File: config.mk
export PLATFORM = asap7
export DESIGN_NAME = bin_to_bcd_seq_flat
export DESIGN_NICKNAME = d
export VERILOG_FILES = /design/src/rtl/bin_to_bcd_if.sv /design/src/rtl/bin_to_bcd_seq.sv /design/src/flat_wrapper.sv
export SDC_FILE = /design/constraint.sdc
export NUM_CORES = 1
export LEC_CHECK = 0
export BUFFER_PORTS_ARGS = -buffer_cell BUFx2_ASAP7_75t_R
export CELL_PAD_IN_SITES_DETAIL_PLACEMENT = 1
export CELL_PAD_IN_SITES_GLOBAL_PLACEMENT = 2
export CORE_UTILIZATION = 41
export CORNER = WC
export CTS_BUF_LIST = BUFx4_ASAP7_75t_R BUFx8_ASAP7_75t_R BUFx16f_ASAP7_75t_R
export CTS_CLUSTER_SIZE = 10
export DETAILED_ROUTE_END_ITERATION = 7
export PLACE_DENSITY = 0.94
export SYNTH_ARGS = -nofsm -noshare
export SYNTH_HDL_FRONTEND = slang
export SYNTH_SLANG_ARGS = --single-unit
export TNS_END_PERCENT = 30
File: constraint.sdc
# times in ps, capacitances in fF
create_clock -name clk -period 920 [get_ports clk]
set_input_delay 92 -clock clk [delete_from_list [all_inputs] [get_ports clk]]
set_output_delay 92 -clock clk [all_outputs]
set_load 5 [all_outputs]
File: src/rtl/bin_to_bcd_if.sv
// Handshake and data bundle between the adder-side producer and bin_to_bcd_seq.
// The hex_mode wire exists only when HEX_MODE_EN is defined.
interface bin_to_bcd_if #(
    parameter int WIDTH  = 9,
    parameter int DIGITS = 3
);
    logic                  start;
    logic [WIDTH-1:0]      value;
`ifdef HEX_MODE_EN
    logic                  hex_mode;
`endif
    logic                  busy;
    logic                  done;
    logic [4*DIGITS-1:0]   bcd;

`ifdef HEX_MODE_EN
    modport master (output start, value, hex_mode, input busy, done, bcd);
    modport slave  (input start, value, hex_mode, output busy, done, bcd);
`else
    modport master (output start, value, input busy, done, bcd);
    modport slave  (input start, value, output busy, done, bcd);
`endif
endinterface

File: src/rtl/bin_to_bcd_seq.sv
// Sequential binary-to-BCD converter (double dabble, one bit per clock).
// Converts the 9-bit adder result into packed BCD digits for the display.
// Optional feature macro: HEX_MODE_EN adds a hex_mode input that bypasses
// conversion and loads the zero-extended raw value in a single cycle.
module bin_to_bcd_seq #(
    parameter int WIDTH  = 9,
    parameter int DIGITS = 3
) (
    input  logic              clk,
    input  logic              reset,
    bin_to_bcd_if.slave       bus
);
    localparam int BW = 4 * DIGITS;
    localparam int CW = $clog2(WIDTH + 1);

    typedef enum logic [0:0] {
        ST_IDLE  = 1'b0,
        ST_SHIFT = 1'b1
    } state_t;

    state_t            state_q, state_d;
    logic [CW-1:0]     cnt_q, cnt_d;
    logic [WIDTH-1:0]  shift_q, shift_d;
    logic [BW-1:0]     scratch_q, scratch_d;
    logic [BW-1:0]     bcd_q, bcd_d;
    logic              busy_q, busy_d;
    logic              done_q, done_d;
    logic [BW-1:0]     adj_s;

    // Add 3 to every nibble that is 5 or more, before it is doubled by the shift.
    function automatic logic [BW-1:0] add3_nibbles(input logic [BW-1:0] s);
        logic [BW-1:0] r;
        r = s;
        for (int i = 0; i < DIGITS; i++) begin
            if (s[4*i +: 4] >= 4'd5) begin
                r[4*i +: 4] = s[4*i +: 4] + 4'd3;
            end else begin
                r[4*i +: 4] = s[4*i +: 4];
            end
        end
        return r;
    endfunction

    assign bus.busy = busy_q;
    assign bus.done = done_q;
    assign bus.bcd  = bcd_q;

    // State register and datapath flops with synchronous reset.
    always_ff @(posedge clk) begin
        if (reset) begin
            state_q   <= ST_IDLE;
            cnt_q     <= {CW{1'b0}};
            shift_q   <= {WIDTH{1'b0}};
            scratch_q <= {BW{1'b0}};
            bcd_q     <= {BW{1'b0}};
            busy_q    <= 1'b0;
            done_q    <= 1'b0;
        end else begin
            state_q   <= state_d;
            cnt_q     <= cnt_d;
            shift_q   <= shift_d;
            scratch_q <= scratch_d;
            bcd_q     <= bcd_d;
            busy_q    <= busy_d;
            done_q    <= done_d;
        end
    end

    // Next-state logic: accept a start in IDLE, shift one bit per cycle in SHIFT.
    always_comb begin
        state_d   = state_q;
        cnt_d     = cnt_q;
        shift_d   = shift_q;
        scratch_d = scratch_q;
        bcd_d     = bcd_q;
        busy_d    = busy_q;
        done_d    = 1'b0;
        adj_s     = add3_nibbles(scratch_q);

        case (state_q)
            ST_IDLE: begin
                busy_d = 1'b0;
                if (bus.start) begin
`ifdef HEX_MODE_EN
                    if (bus.hex_mode) begin
                        // Raw hex bypass: result is ready at the next edge.
                        bcd_d              = {BW{1'b0}};
                        bcd_d[WIDTH-1:0]   = bus.value;
                        done_d             = 1'b1;
                    end else begin
                        shift_d   = bus.value;
                        scratch_d = {BW{1'b0}};
                        cnt_d     = CW'(WIDTH);
                        busy_d    = 1'b1;
                        state_d   = ST_SHIFT;
                    end
`else
                    shift_d   = bus.value;
                    scratch_d = {BW{1'b0}};
                    cnt_d     = CW'(WIDTH);
                    busy_d    = 1'b1;
                    state_d   = ST_SHIFT;
`endif
                end else begin
                    state_d = ST_IDLE;
                end
            end
            ST_SHIFT: begin
                // Adjusted digits and the operand move left as one register.
                {scratch_d, shift_d} = {adj_s, shift_q} << 1;
                cnt_d = cnt_q - CW'(1);
                if (cnt_q == CW'(1)) begin
                    // Last bit has been shifted in: publish and return to IDLE.
                    bcd_d   = scratch_d;
                    done_d  = 1'b1;
                    busy_d  = 1'b0;
                    cnt_d   = {CW{1'b0}};
                    state_d = ST_IDLE;
                end else begin
                    busy_d  = 1'b1;
                    state_d = ST_SHIFT;
                end
            end
            default: begin
                state_d = ST_IDLE;
                busy_d  = 1'b0;
                cnt_d   = {CW{1'b0}};
            end
        endcase
    end
endmodule

File: src/flat_wrapper.sv
// flat-port wrapper written by rule: the top's interface ports become plain ports
module bin_to_bcd_seq_flat 
#(
    parameter int WIDTH  = 9,
    parameter int DIGITS = 3
)
  (clk, reset, bus_start, bus_value, bus_busy, bus_done, bus_bcd);
  bin_to_bcd_if #(.WIDTH(WIDTH), .DIGITS(DIGITS)) bus_i ();
  input  logic clk;
  input  logic reset;
  input wire logic [$bits(bus_i.start)-1:0] bus_start;
  input wire logic [$bits(bus_i.value)-1:0] bus_value;
  output wire logic [$bits(bus_i.busy)-1:0] bus_busy;
  output wire logic [$bits(bus_i.done)-1:0] bus_done;
  output wire logic [$bits(bus_i.bcd)-1:0] bus_bcd;
  assign bus_i.start = bus_start;
  assign bus_i.value = bus_value;
  assign bus_busy = bus_i.busy;
  assign bus_done = bus_i.done;
  assign bus_bcd = bus_i.bcd;
  bin_to_bcd_seq #(.WIDTH(WIDTH), .DIGITS(DIGITS)) u_core (.clk(clk), .reset(reset), .bus(bus_i));
endmodule
==> key figures, run 1 <==
Floorplanning
  – Initial Util: 0.4293
  – Core area: ~63 sq um
  – Die width: 10.12 um
  – Site Rows: 29
  – Die Y-Extent: 10.12 um
  – Total Die Area: about 100 sq um
  – Total I/O pin count: 26

Worst setup path
  – Peak fanout along the critical path: 20
  – Slowest CP cell: DFFHQNx1
  – Most used cell along the critical path: BUFx2
  – CP Class: reg -> out
  – CP arrival: 441 ps
  – Critical path's largest stage delay: 126 ps
  – Buf/Inv on CP: 3
  – Worst path required time: 828 ps
  – Setup crit end kind: primary output
  – CP Launch Type: flop
  – Critical path's top delay family: buffers and inverters
  – Worst-path cell chain: BUFx2 -> INVx2 -> BUFx2

Routing
  – Via count: 1721
  – DR iter-0 viols: 39
  – Vias per cell: 6.236
  – DR pass1 iterations: 4
  – Routed WL: 435 um
  – DR DRC count: 0
  – DR WL/cell: 1.576 um
  – Post-route ant nets: 0

CTS
  – CTS clk-pin slew, worst paths: ~33 ps
  – # hold bufs at CTS: 0
  – CTS Buffer Depth: 2
  – Clock buffer count from CTS: 5
  – H-tree depth: 2
  – Root Driver: BUFx4
  – Clk Latency, worst-skew pair: 79 ps
  – Post-CTS Setup Inserts: 0
  – Clk sink count: 39
  – CTS tree: done
  – # resized after CTS: 0

Yosys
  – Sequential fraction of the synthesis area: 0.4205
  – Syn Nets: 211
  – Syn_area_per_cell: 0.1359 sq um
  – Post-synth top area share: 0.4205
  – Library cells used by synthesis: 24
  – Post-synth top area cell: DFFHQNx1
  – Top cells by area, synth: DFFHQNx1 42%, OAI22x1 8.1%, OA211x2 5.6%
  – Yosys warnings: 1
  – Seq cells post-synth: 39
  – Synthesized instance count: 199
  – Syn Std Cell Area: 27.05 sq um

STA
  – RSZ-0062 raised after global routing: no
  – Post-route clock period utilization: 0.5791
  – Fmax: 1.877 GHz
  – Slew Viols, Final: 0
  – Clock skew: around 5.2 ps
  – Final setup vio count: 0
  – Worst slew margin: 0.1880
  – Minimum clock period: 532.8 ps
  – Worst Tran Pin Value: 259.8 ps
  – Setup TNS: 0 ps
  – Hold violation count in the final report: 0
  – Hold Slack: 67.73 ps

Global routing
  – First-pass GRT wire length: 759 um
  – Total GRT Usage: 0.05771
  – Largest net degree at the start of global routing: 30
  – Global route overflow: 0
  – Vias in the first global route: roughly 1700

Pwr
  – Max VDD drop: 0.6739 mV
  – Sequential Power Share: 0.568
  – Power Internal: 0.00005604 W
  – P_leak: about 350 nW
  – Clk pwr share: 0.308
  – Comb pwr share: 0.124
  – P_sw: approximately 0.000019 W
  – PwrDens: 2498 nW/um^2
  – Tot Pwr: 0.00007506 W
  – Switching part of the total: 0.2486

Cells and area
  – Fillers: 415
  – Fin nets: 229
  – Share of layout cells above drive strength 1: 0.3073
  – Fin area: 30.05 sq um
  – Area grow syn2layout: 11.10%
  – Core Util, Final: 0.4770
  – N_diodes: 0

Placement
  – Post-DP HPWL: 313.3 um
  – Port buffer count: 25
  – DP Area: 29.28 sq um
  – Gpl congestion: 0.5272

Run
  – Max-cap violations: 0

Outcome
  – Status: finished, final reports clean

Min path
  – Hold Crit Class: in -> reg
Yosys cell counts:
master and instances:
BUFx6f 3, AO221x1 2, OA21x2 9, XNOR2x2 2, DFFHQNx1 39, XOR2x2 1
OR3x1 14, OR5x1 1, AO21x1 15, AND3x1 2, BUFx3 3, AOI21x1 5
INVx2 1, AOI211x1 8, BUFx2 9, OA211x2 13, NOR2x1 7, AND2x2 5
NAND2x2 1, OAI22x1 15, OAI21x1 2, OR2x2 1, NAND2x1 17, INVx1 24
state kept, by name (all words and copies together) (netlist names):
| register | count |
|---|---|
| u_core.bus.bcd | 12 |
| u_core.scratch_q | 12 |
| u_core.shift_q | 9 |
| u_core.cnt_q | 4 |
| u_core.bus.busy | 1 |
| u_core.bus.done | 1 |
metal layers:
layer  global-route usage  wire length (um)  vias to the layer above
M1                      -                 -                      720
M2                 0.1244               182                      941
M3                 0.1123               212                       49
M4                0.02717                30                       11
M5                0.01775                10                        0
M6                      0                 0                        0
M7                      0                 0                        -
per-stage QoR:
stage	cells	setup WS, ps
after floorplan	199	614.2
after global placement	268	465.1
after detailed placement	268	458.9
after CTS	276	383.5
after global routing	276	363.4
final	276	387.2
power by group through the flow:
stage	Clock [W]	Sequential, W	Combinational [W]
6_report	0.0000231	0.0000427	0.00000927
5_1_grt	0.0000246	0.0000428	0.00000984
4_1_cts	0.0000234	0.0000427	0.00000938
3_5_place_dp	0	0.0000442	0.00000936
3_3_place_gp	0	0.0000442	0.00000930
2_1_floorplan	0	0.0000439	0.00000907
path summary, 6_finish.rpt:
check	start	slack [ps]	cells past startpoint	to
worst max-delay path	u_core.bus.busy	387	3	bus_busy
worst min register to register	u_core.bus.bcd[10]	76	1	u_core.bus.bcd[10]
worst max register to register	u_core.bus.busy	460	4	u_core.bus.bcd[3]
worst min-delay path	bus_value[0]	68	3	u_core.shift_q[0]
worst register-to-register path, delay by kind of cell (launching register included):
family                 cells  stage delay (ps)
and+or+nand+nor            1              151
AOI/OAI and AO/OA          2               77
DFF                        1              124
buffers and inverters      1               84
area by class of cell:
type,instances,area [sq um],share of cell area
flip-flops and latches,39,11.37,0.3785
repair buffers,26,1.895,0.06308
inverters,25,1.108,0.03688
multi-input cells,120,13.21,0.4396
well taps,58,1.691,0.05628
clock inverters,1,0.05832,0.001941
clock buffers,7,0.7144,0.02377
placed cells by master, fill, tap and decap left out:
master and n:
XNOR2x2 2, OR5x1 1, DFFHQNx1 39, NOR2x1 7
INVx1 24, OA211x2 13, NAND2x2 1, BUFx2 26
OR2x2 1, AOI21x1 5, AO221x1 2, AOI211x1 8
AND3x1 2, BUFx4 7, INVx2 2, XOR2x2 1
OAI21x1 2, NAND2x1 17, OA21x2 9, AND2x2 5
OR3x1 14, AO21x1 15, OAI22x1 15
cell families (layout without fill, tap and decap cells):
family                    Yosys count  count (layout)  synth area share
AOI/OAI and AO/OA                  69              69            0.3121
xor gates and xnor gates            3               3           0.01779
buffers and inverters              40              59           0.09111
DFF                                39              39            0.4205
and+or+nand+nor                    48              48            0.1585
Note: power is estimated with default switching activity, not from simulation.
==> run 2: changes to the inputs <==
--- a/config.mk
+++ b/config.mk
@@ -8,12 +8,12 @@
 export BUFFER_PORTS_ARGS = -buffer_cell BUFx2_ASAP7_75t_R
 export CELL_PAD_IN_SITES_DETAIL_PLACEMENT = 1
 export CELL_PAD_IN_SITES_GLOBAL_PLACEMENT = 2
-export CORE_UTILIZATION = 41
+export CORE_UTILIZATION = 38
 export CORNER = WC
 export CTS_BUF_LIST = BUFx4_ASAP7_75t_R BUFx8_ASAP7_75t_R BUFx16f_ASAP7_75t_R
 export CTS_CLUSTER_SIZE = 10
 export DETAILED_ROUTE_END_ITERATION = 7
-export PLACE_DENSITY = 0.94
+export PLACE_DENSITY = 0.89
 export SYNTH_ARGS = -nofsm -noshare
 export SYNTH_HDL_FRONTEND = slang
 export SYNTH_SLANG_ARGS = --single-unit
==> constraint.sdc (replaced) <==
# times in ps, capacitances in fF
create_clock -name clk -period 550 [get_ports clk]
set_input_delay 55 -clock clk [delete_from_list [all_inputs] [get_ports clk]]
set_output_delay 55 -clock clk [all_outputs]
set_load 5 [all_outputs]
==> key figures, run 2 (same netlist as run 1, synthesis figures left out) <==
Worst setup path
  – CP Class: reg -> out (unchanged)
  – Setup crit end kind: primary output (unchanged)
  – Worst path required time: 495 ps (was 828 ps)
  – Reg2Reg Capture Point: u_core.bus.bcd[3] (unchanged)
  – Reg-to-Reg Start: u_core.cnt_q[1] (was u_core.bus.busy)
  – FF-to-FF path depth: 4 (unchanged)
  – Slowest CP cell: DFFHQNx1 (unchanged)
  – CP Launch Type: flop (unchanged)
  – Buf/Inv on CP: 2 (was 3)
  – CP arrival: 355 ps (was 441 ps)
  – Worst-path cell chain: INVx2 -> BUFx2 (was BUFx2 -> INVx2 -> BUFx2)
  – Reg2Reg Setup Slack: 172 ps (was 460 ps)
  – Critical path's top delay family: buffers and inverters (unchanged)
  – Critical path's largest stage delay: 124 ps (was 126 ps)
  – Peak fanout along the critical path: 18 (was 20)

Pwr
  – P_leak: 353.9 nW (was 353.3 nW)
  – PwrDens: 4096 nW/um^2 (was 2498 nW/um^2)
  – Tot Pwr: 0.0001236 W (was 0.00007506 W)
  – Max VDD drop: 0.9283 mV (was 0.6739 mV)

Placement
  – Dpl cells: 272 (was 268)
  – Post-DP HPWL: 319.7 um (was 313.3 um)
  – Gpl congestion: 0.5195 (was 0.5272)
  – Port buffer count: 25 (unchanged)

Global routing
  – Largest net degree at the start of global routing: 30 (unchanged)
  – First-pass GRT wire length: 756 um (was 759 um)
  – Total GRT Usage: 0.05350 (was 0.05771)
  – Vias in the first global route: 1760 (was 1728)
  – Global route overflow: 0 (unchanged)

STA
  – Clock skew: 5.389 ps (was 5.212 ps)
  – Fmax: between 2 and 2.5 GHz
  – Minimum clock period: 410.5 ps
  – Hold Slack: 28.15 ps (was 67.73 ps)
  – Worst Tran Pin Value: 251.9 ps (was 259.8 ps)
  – Hold violation count in the final report: 0 (unchanged)
  – Slew Viols, Final: 0 (unchanged)
  – Worst slew margin: 0.2128 (was 0.1880)
  – RSZ-0062 raised after global routing: no (unchanged)
  – Setup TNS: 0 ps (unchanged)
  – Final setup vio count: 0 (unchanged)
  – Post-route clock period utilization: 0.7463

Routing
  – Vias per cell: 6.154 (was 6.236)
  – DR DRC count: 0 (unchanged)
  – DR iter-0 viols: 53 (was 39)
  – Via count: 1717 (was 1721)
  – Routed WL: 439 um (was 435 um)
  – DR WL/cell: 1.573 um (was 1.576 um)
  – DR pass1 iterations: 2 (was 4)
  – Post-route ant nets: 0 (unchanged)

Min path
  – Endpoint of the worst hold path: u_core.shift_q[0] (unchanged)
  – Hold path cells: 3 (unchanged)
  – Hold Crit Start: bus_value[0] (unchanged)
  – Hold Crit Class: in -> reg (unchanged)

CTS
  – Root Driver: BUFx4 (unchanged)
  – H-tree depth: 2 (unchanged)
  – CTS clk-pin slew, worst paths: 34 ps (was 33 ps)
  – Clock buffer count from CTS: 5 (unchanged)
  – Clk Latency, worst-skew pair: 80 ps (was 79 ps)
  – # resized after CTS: 0 (unchanged)
  – Clk sink count: 39 (unchanged)
  – # hold bufs at CTS: 0 (unchanged)
  – CTS tree: done (unchanged)
  – CTS Buffer Depth: 2 (unchanged)
  – Post-CTS Setup Inserts: 0 (unchanged)

Cells and area
  – Fin nets: 231 (was 229)
  – Fin cells: 279 (was 276)
  – Fillers: 444 (was 415)
  – Commonest non-fill, non-tap cell in the layout: DFFHQNx1 (unchanged)
  – N_diodes: 0 (unchanged)
  – Most frequent cells in the layout: 39 x DFFHQNx1, 28 x BUFx2, 24 x INVx1 (was 39 x DFFHQNx1, 26 x BUFx2, 24 x INVx1)
  – Share of layout cells above drive strength 1: 0.3105 (was 0.3073)
  – Core Util, Final: 0.4449 (was 0.4770)
  – Area grow syn2layout: 11.54% (was 11.10%)

Floorplanning
  – Die Y-Extent: 10.44 um (was 10.12 um)
  – Total Die Area: 108.9 sq um (was 102.4 sq um)
  – Total I/O pin count: 26 (unchanged)
  – Site Rows: 30 (was 29)
  – Die width: 10.44 um (was 10.12 um)
  – Initial Util: 0.3989 (was 0.4293)
  – Core area: 67.80 sq um (was 63.00 sq um)

Outcome
  – Status: finished, final reports clean (unchanged)

Run
  – Max-cap violations: 0 (unchanged)
==> run 2: metal layers <==
| metal | GRT usage | vias to the layer above | routed length (um) |
|---|---|---|---|
| M7 | 0 | - | 0 |
| M6 | 0 | 0 | 0 |
| M5 | 0.01576 | 0 | 9 |
| M4 | 0.02254 | 12 | 23 |
| M3 | 0.1048 | 39 | 209 |
| M2 | 0.1176 | 943 | 196 |
| M1 | - | 723 | - |
==> run 2: layout make-up <==
cell class / instances / area [sq um] / area share
Clock buffer: 6 / 0.6124 / 0.02030
Clock inverter: 1 / 0.07290 / 0.002417
Multi-Input combinational cell: 120 / 13.21 / 0.4379
Sequential cell: 39 / 11.37 / 0.3770
Inverter: 25 / 1.108 / 0.03673
Tap cell: 60 / 1.750 / 0.05800
Timing Repair Buffer: 28 / 2.041 / 0.06767
==> run 2: how the worst max path moves through the flow <==
| stage | cells past startpoint | startpoint | slack, ps | end |
|---|---|---|---|---|
| 2_1_floorplan | 4 | u_core.cnt_q[1] | 244 | u_core.bus.bcd[10] |
| 3_3_place_gp | 4 | u_core.cnt_q[1] | 179 | u_core.bus.bcd[3] |
| 3_5_place_dp | 4 | u_core.cnt_q[1] | 174 | u_core.bus.bcd[3] |
| 4_1_cts | 2 | u_core.bus.busy | 135 | bus_busy |
| 5_1_grt | 2 | u_core.bus.busy | 124 | bus_busy |
| 6_report | 2 | u_core.bus.busy | 140 | bus_busy |
==> run 2: worst min-delay path, cell delays in order <==
cell    delay (ps)
BUFx2           23
AO21x1          29
AND3x1          24
==> run 2: where the power goes <==
part	internal, W	total, W	switching, W	leakage [nW]
Combinational	0.00000674	0.0000156	0.00000865	241
Clock	0.0000160	0.0000367	0.0000207	11.0
Sequential	0.0000689	0.0000713	0.00000225	102
Total	0.0000917	0.000124	0.0000316	354
==> run 2: per-stage QoR <==
| step | setup WS (ps) | instance area (sq um) |
|---|---|---|
| final | 139.5 | 30.17 |
| after global routing | 124.0 | 30.17 |
| after CTS | 134.5 | 30.17 |
| after detailed placement | 174.5 | 29.48 |
| after global placement | 179.4 | 29.48 |
| after floorplan | 244.2 | 27.05 |
==> run 3: changes to the inputs <==
==> constraint.sdc (replaced) <==
# times in ps, capacitances in fF
create_clock -name clk -period 400 [get_ports clk]
set_input_delay 40 -clock clk [delete_from_list [all_inputs] [get_ports clk]]
set_output_delay 40 -clock clk [all_outputs]
set_load 5 [all_outputs]
==> key figures, run 3 (same netlist as run 1, synthesis figures left out) <==
Outcome
  – Status: finished, final reports clean (unchanged)

CTS
  – Post-CTS Setup Inserts: 0 (unchanged)
  – H-tree depth: 2 (unchanged)
  – CTS tree: done (unchanged)
  – Clk sink count: 39 (unchanged)
  – Clk Latency, worst-skew pair: 80 ps (about the same)
  – CTS Buffer Depth: 2 (unchanged)
  – Root Driver: BUFx4 (unchanged)
  – CTS clk-pin slew, worst paths: 36 ps (was 34 ps)
  – Clock buffer count from CTS: 5 (unchanged)

STA
  – Hold Slack: 11.85 ps (was 28.15 ps)
  – Worst Tran Pin Value: 170.5 ps (was 251.9 ps)
  – Slew Viols, Final: 0 (unchanged)
  – Final setup vio count: 0 (unchanged)
  – Worst slew margin: 0.4671 (was 0.2128)
  – RSZ-0062 raised after global routing: no (unchanged)
  – Post-route clock period utilization: 0.9561
  – Final setup margin: 17.55 ps (was 139.5 ps)
  – Setup TNS: 0 ps (unchanged)
  – Hold violation count in the final report: 0 (unchanged)
  – Fmax: 2.615 GHz
  – Clock skew: 5.974 ps (was 5.389 ps)
  – Minimum clock period: 382.5 ps

Routing
  – M4 routed WL: 31 um (was 23 um)
  – DR WL/cell: 1.594 um (was 1.573 um)
  – Wl on M2: 198 um (was 196 um)
  – Via count: 1742 (was 1717)
  – Vias per cell: 6.155 (was 6.154)
  – DR pass1 iterations: 3 (was 2)
  – Routed WL: 451 um (was 439 um)
  – M3 WL: 212 um (was 209 um)
  – DR iter-0 viols: 41 (was 53)
  – DR DRC count: 0 (unchanged)
  – Post-route ant nets: 0 (unchanged)

Cells and area
  – Fin area: 30.60 sq um (was 30.17 sq um)
  – Share of layout cells above drive strength 1: 0.3229 (was 0.3105)
  – Fin cells: 283 (was 279)
  – Area grow syn2layout: 13.15% (was 11.54%)
  – N_diodes: 0 (unchanged)
  – Most frequent cells in the layout: 39 x DFFHQNx1, 29 x BUFx2, 24 x INVx1 (was 39 x DFFHQNx1, 28 x BUFx2, 24 x INVx1)
  – Fin nets: 234 (was 231)
  – Commonest non-fill, non-tap cell in the layout: DFFHQNx1 (unchanged)

Placement
  – Worst slack, placed: 59.71 ps (was 174.5 ps)
  – DP Area: 29.71 sq um (was 29.48 sq um)
  – Dpl cells: 274 (was 272)
  – Gpl congestion: 0.5162 (was 0.5195)
  – Port buffer count: 25 (unchanged)
  – Post-DP HPWL: 330.1 um (was 319.7 um)

Worst setup path
  – Worst-path cell chain: INVx2 -> BUFx2 (unchanged)
  – Critical path's largest stage delay: 117 ps (was 124 ps)
  – CP Class: reg -> out (unchanged)
  – Setup crit end kind: primary output (unchanged)
  – Slowest CP cell: DFFHQNx1 (unchanged)
  – Buf/Inv on CP: 2 (unchanged)
  – Worst path required time: 360 ps (was 495 ps)
  – CP arrival: 342 ps (was 355 ps)
  – CP Launch Type: flop (unchanged)
  – Critical path's top delay family: buffers and inverters (unchanged)
  – Peak fanout along the critical path: 18 (unchanged)

Pwr
  – PwrDens: 5724 nW/um^2 (was 4096 nW/um^2)
  – P_leak: 362.2 nW (was 353.9 nW)
  – Max VDD drop: 1.409 mV (was 0.9283 mV)

Global routing
  – Global route overflow: 0 (unchanged)
  – Vias in the first global route: 1762 (was 1760)
  – First-pass GRT wire length: 767 um (was 756 um)
  – Total GRT Usage: 0.05316 (was 0.05350)
  – Largest net degree at the start of global routing: 30 (unchanged)

Floorplanning
  – Total I/O pin count: 26 (unchanged)
  – Die width: 10.44 um (unchanged)
  – Total Die Area: 108.9 sq um (unchanged)
  – Die Y-Extent: 10.44 um (unchanged)
  – Site Rows: 30 (unchanged)
  – Core area: 67.80 sq um (unchanged)
  – Initial Util: 0.3989 (unchanged)

Run
  – Max-cap violations: 0 (unchanged)

Min path
  – Hold Crit Class: in -> reg (unchanged)
## run 3: area by class of cell
type	instances	area, sq um
clock buffer	6	0.6853
clock inverter	2	0.1312
fill	440	37.19
inverter	25	1.108
multi-input combinational	120	13.21
sequential	39	11.37
tap	60	1.750
timing repair buffer	31	2.347
## run 3: path summary, 6_finish.rpt
path	slack (ps)	cells past startpoint	end	from
max	18	2	bus_busy	u_core.bus.busy
min	12	3	u_core.shift_q[0]	bus_value[0]
max reg2reg	55	4	u_core.bus.bcd[0]	u_core.cnt_q[1]
min reg2reg	76	1	u_core.bus.bcd[7]	u_core.bus.bcd[7]
## run 3: tightest hold or removal path, delay by kind of cell
kind / cells / cell delay [ps]
simple gates: 1 / 24
buf+inv: 1 / 23
compound gates: 1 / 29
## run 3: per-stage QoR
| stage | power [W] | util |
|---|---|---|
| floorplan | 0.0001214 | - |
| global placement | 0.0001235 | 0.4383 |
| detailed placement | 0.0001237 | 0.4383 |
| CTS | 0.0001765 | 0.4514 |
| global route | 0.0001802 | 0.4514 |
| finish | 0.0001752 | 0.4514 |
## run 3: per-layer routing
layer	track usage	part of all wire
M4	0.02513	0.069
M6	0	0
M3	0.1043	0.47
M2	0.1160	0.44
M5	0.01345	0.018
M7	0	0
## run 3: report_power, final
part           internal, W  switching (W)  total [W]  leakage, nW
clock            0.0000256      0.0000295  0.0000551         13.3
sequential       0.0000947     0.00000309  0.0000979          102
combinational   0.00000976      0.0000121  0.0000222          247
total             0.000130      0.0000448   0.000175          362
## run 3: repair_timing
item	4_1_cts	5_1_grt
gates resized for setup	0	0
hold endpoints to repair	5	0
hold buffers	1	0
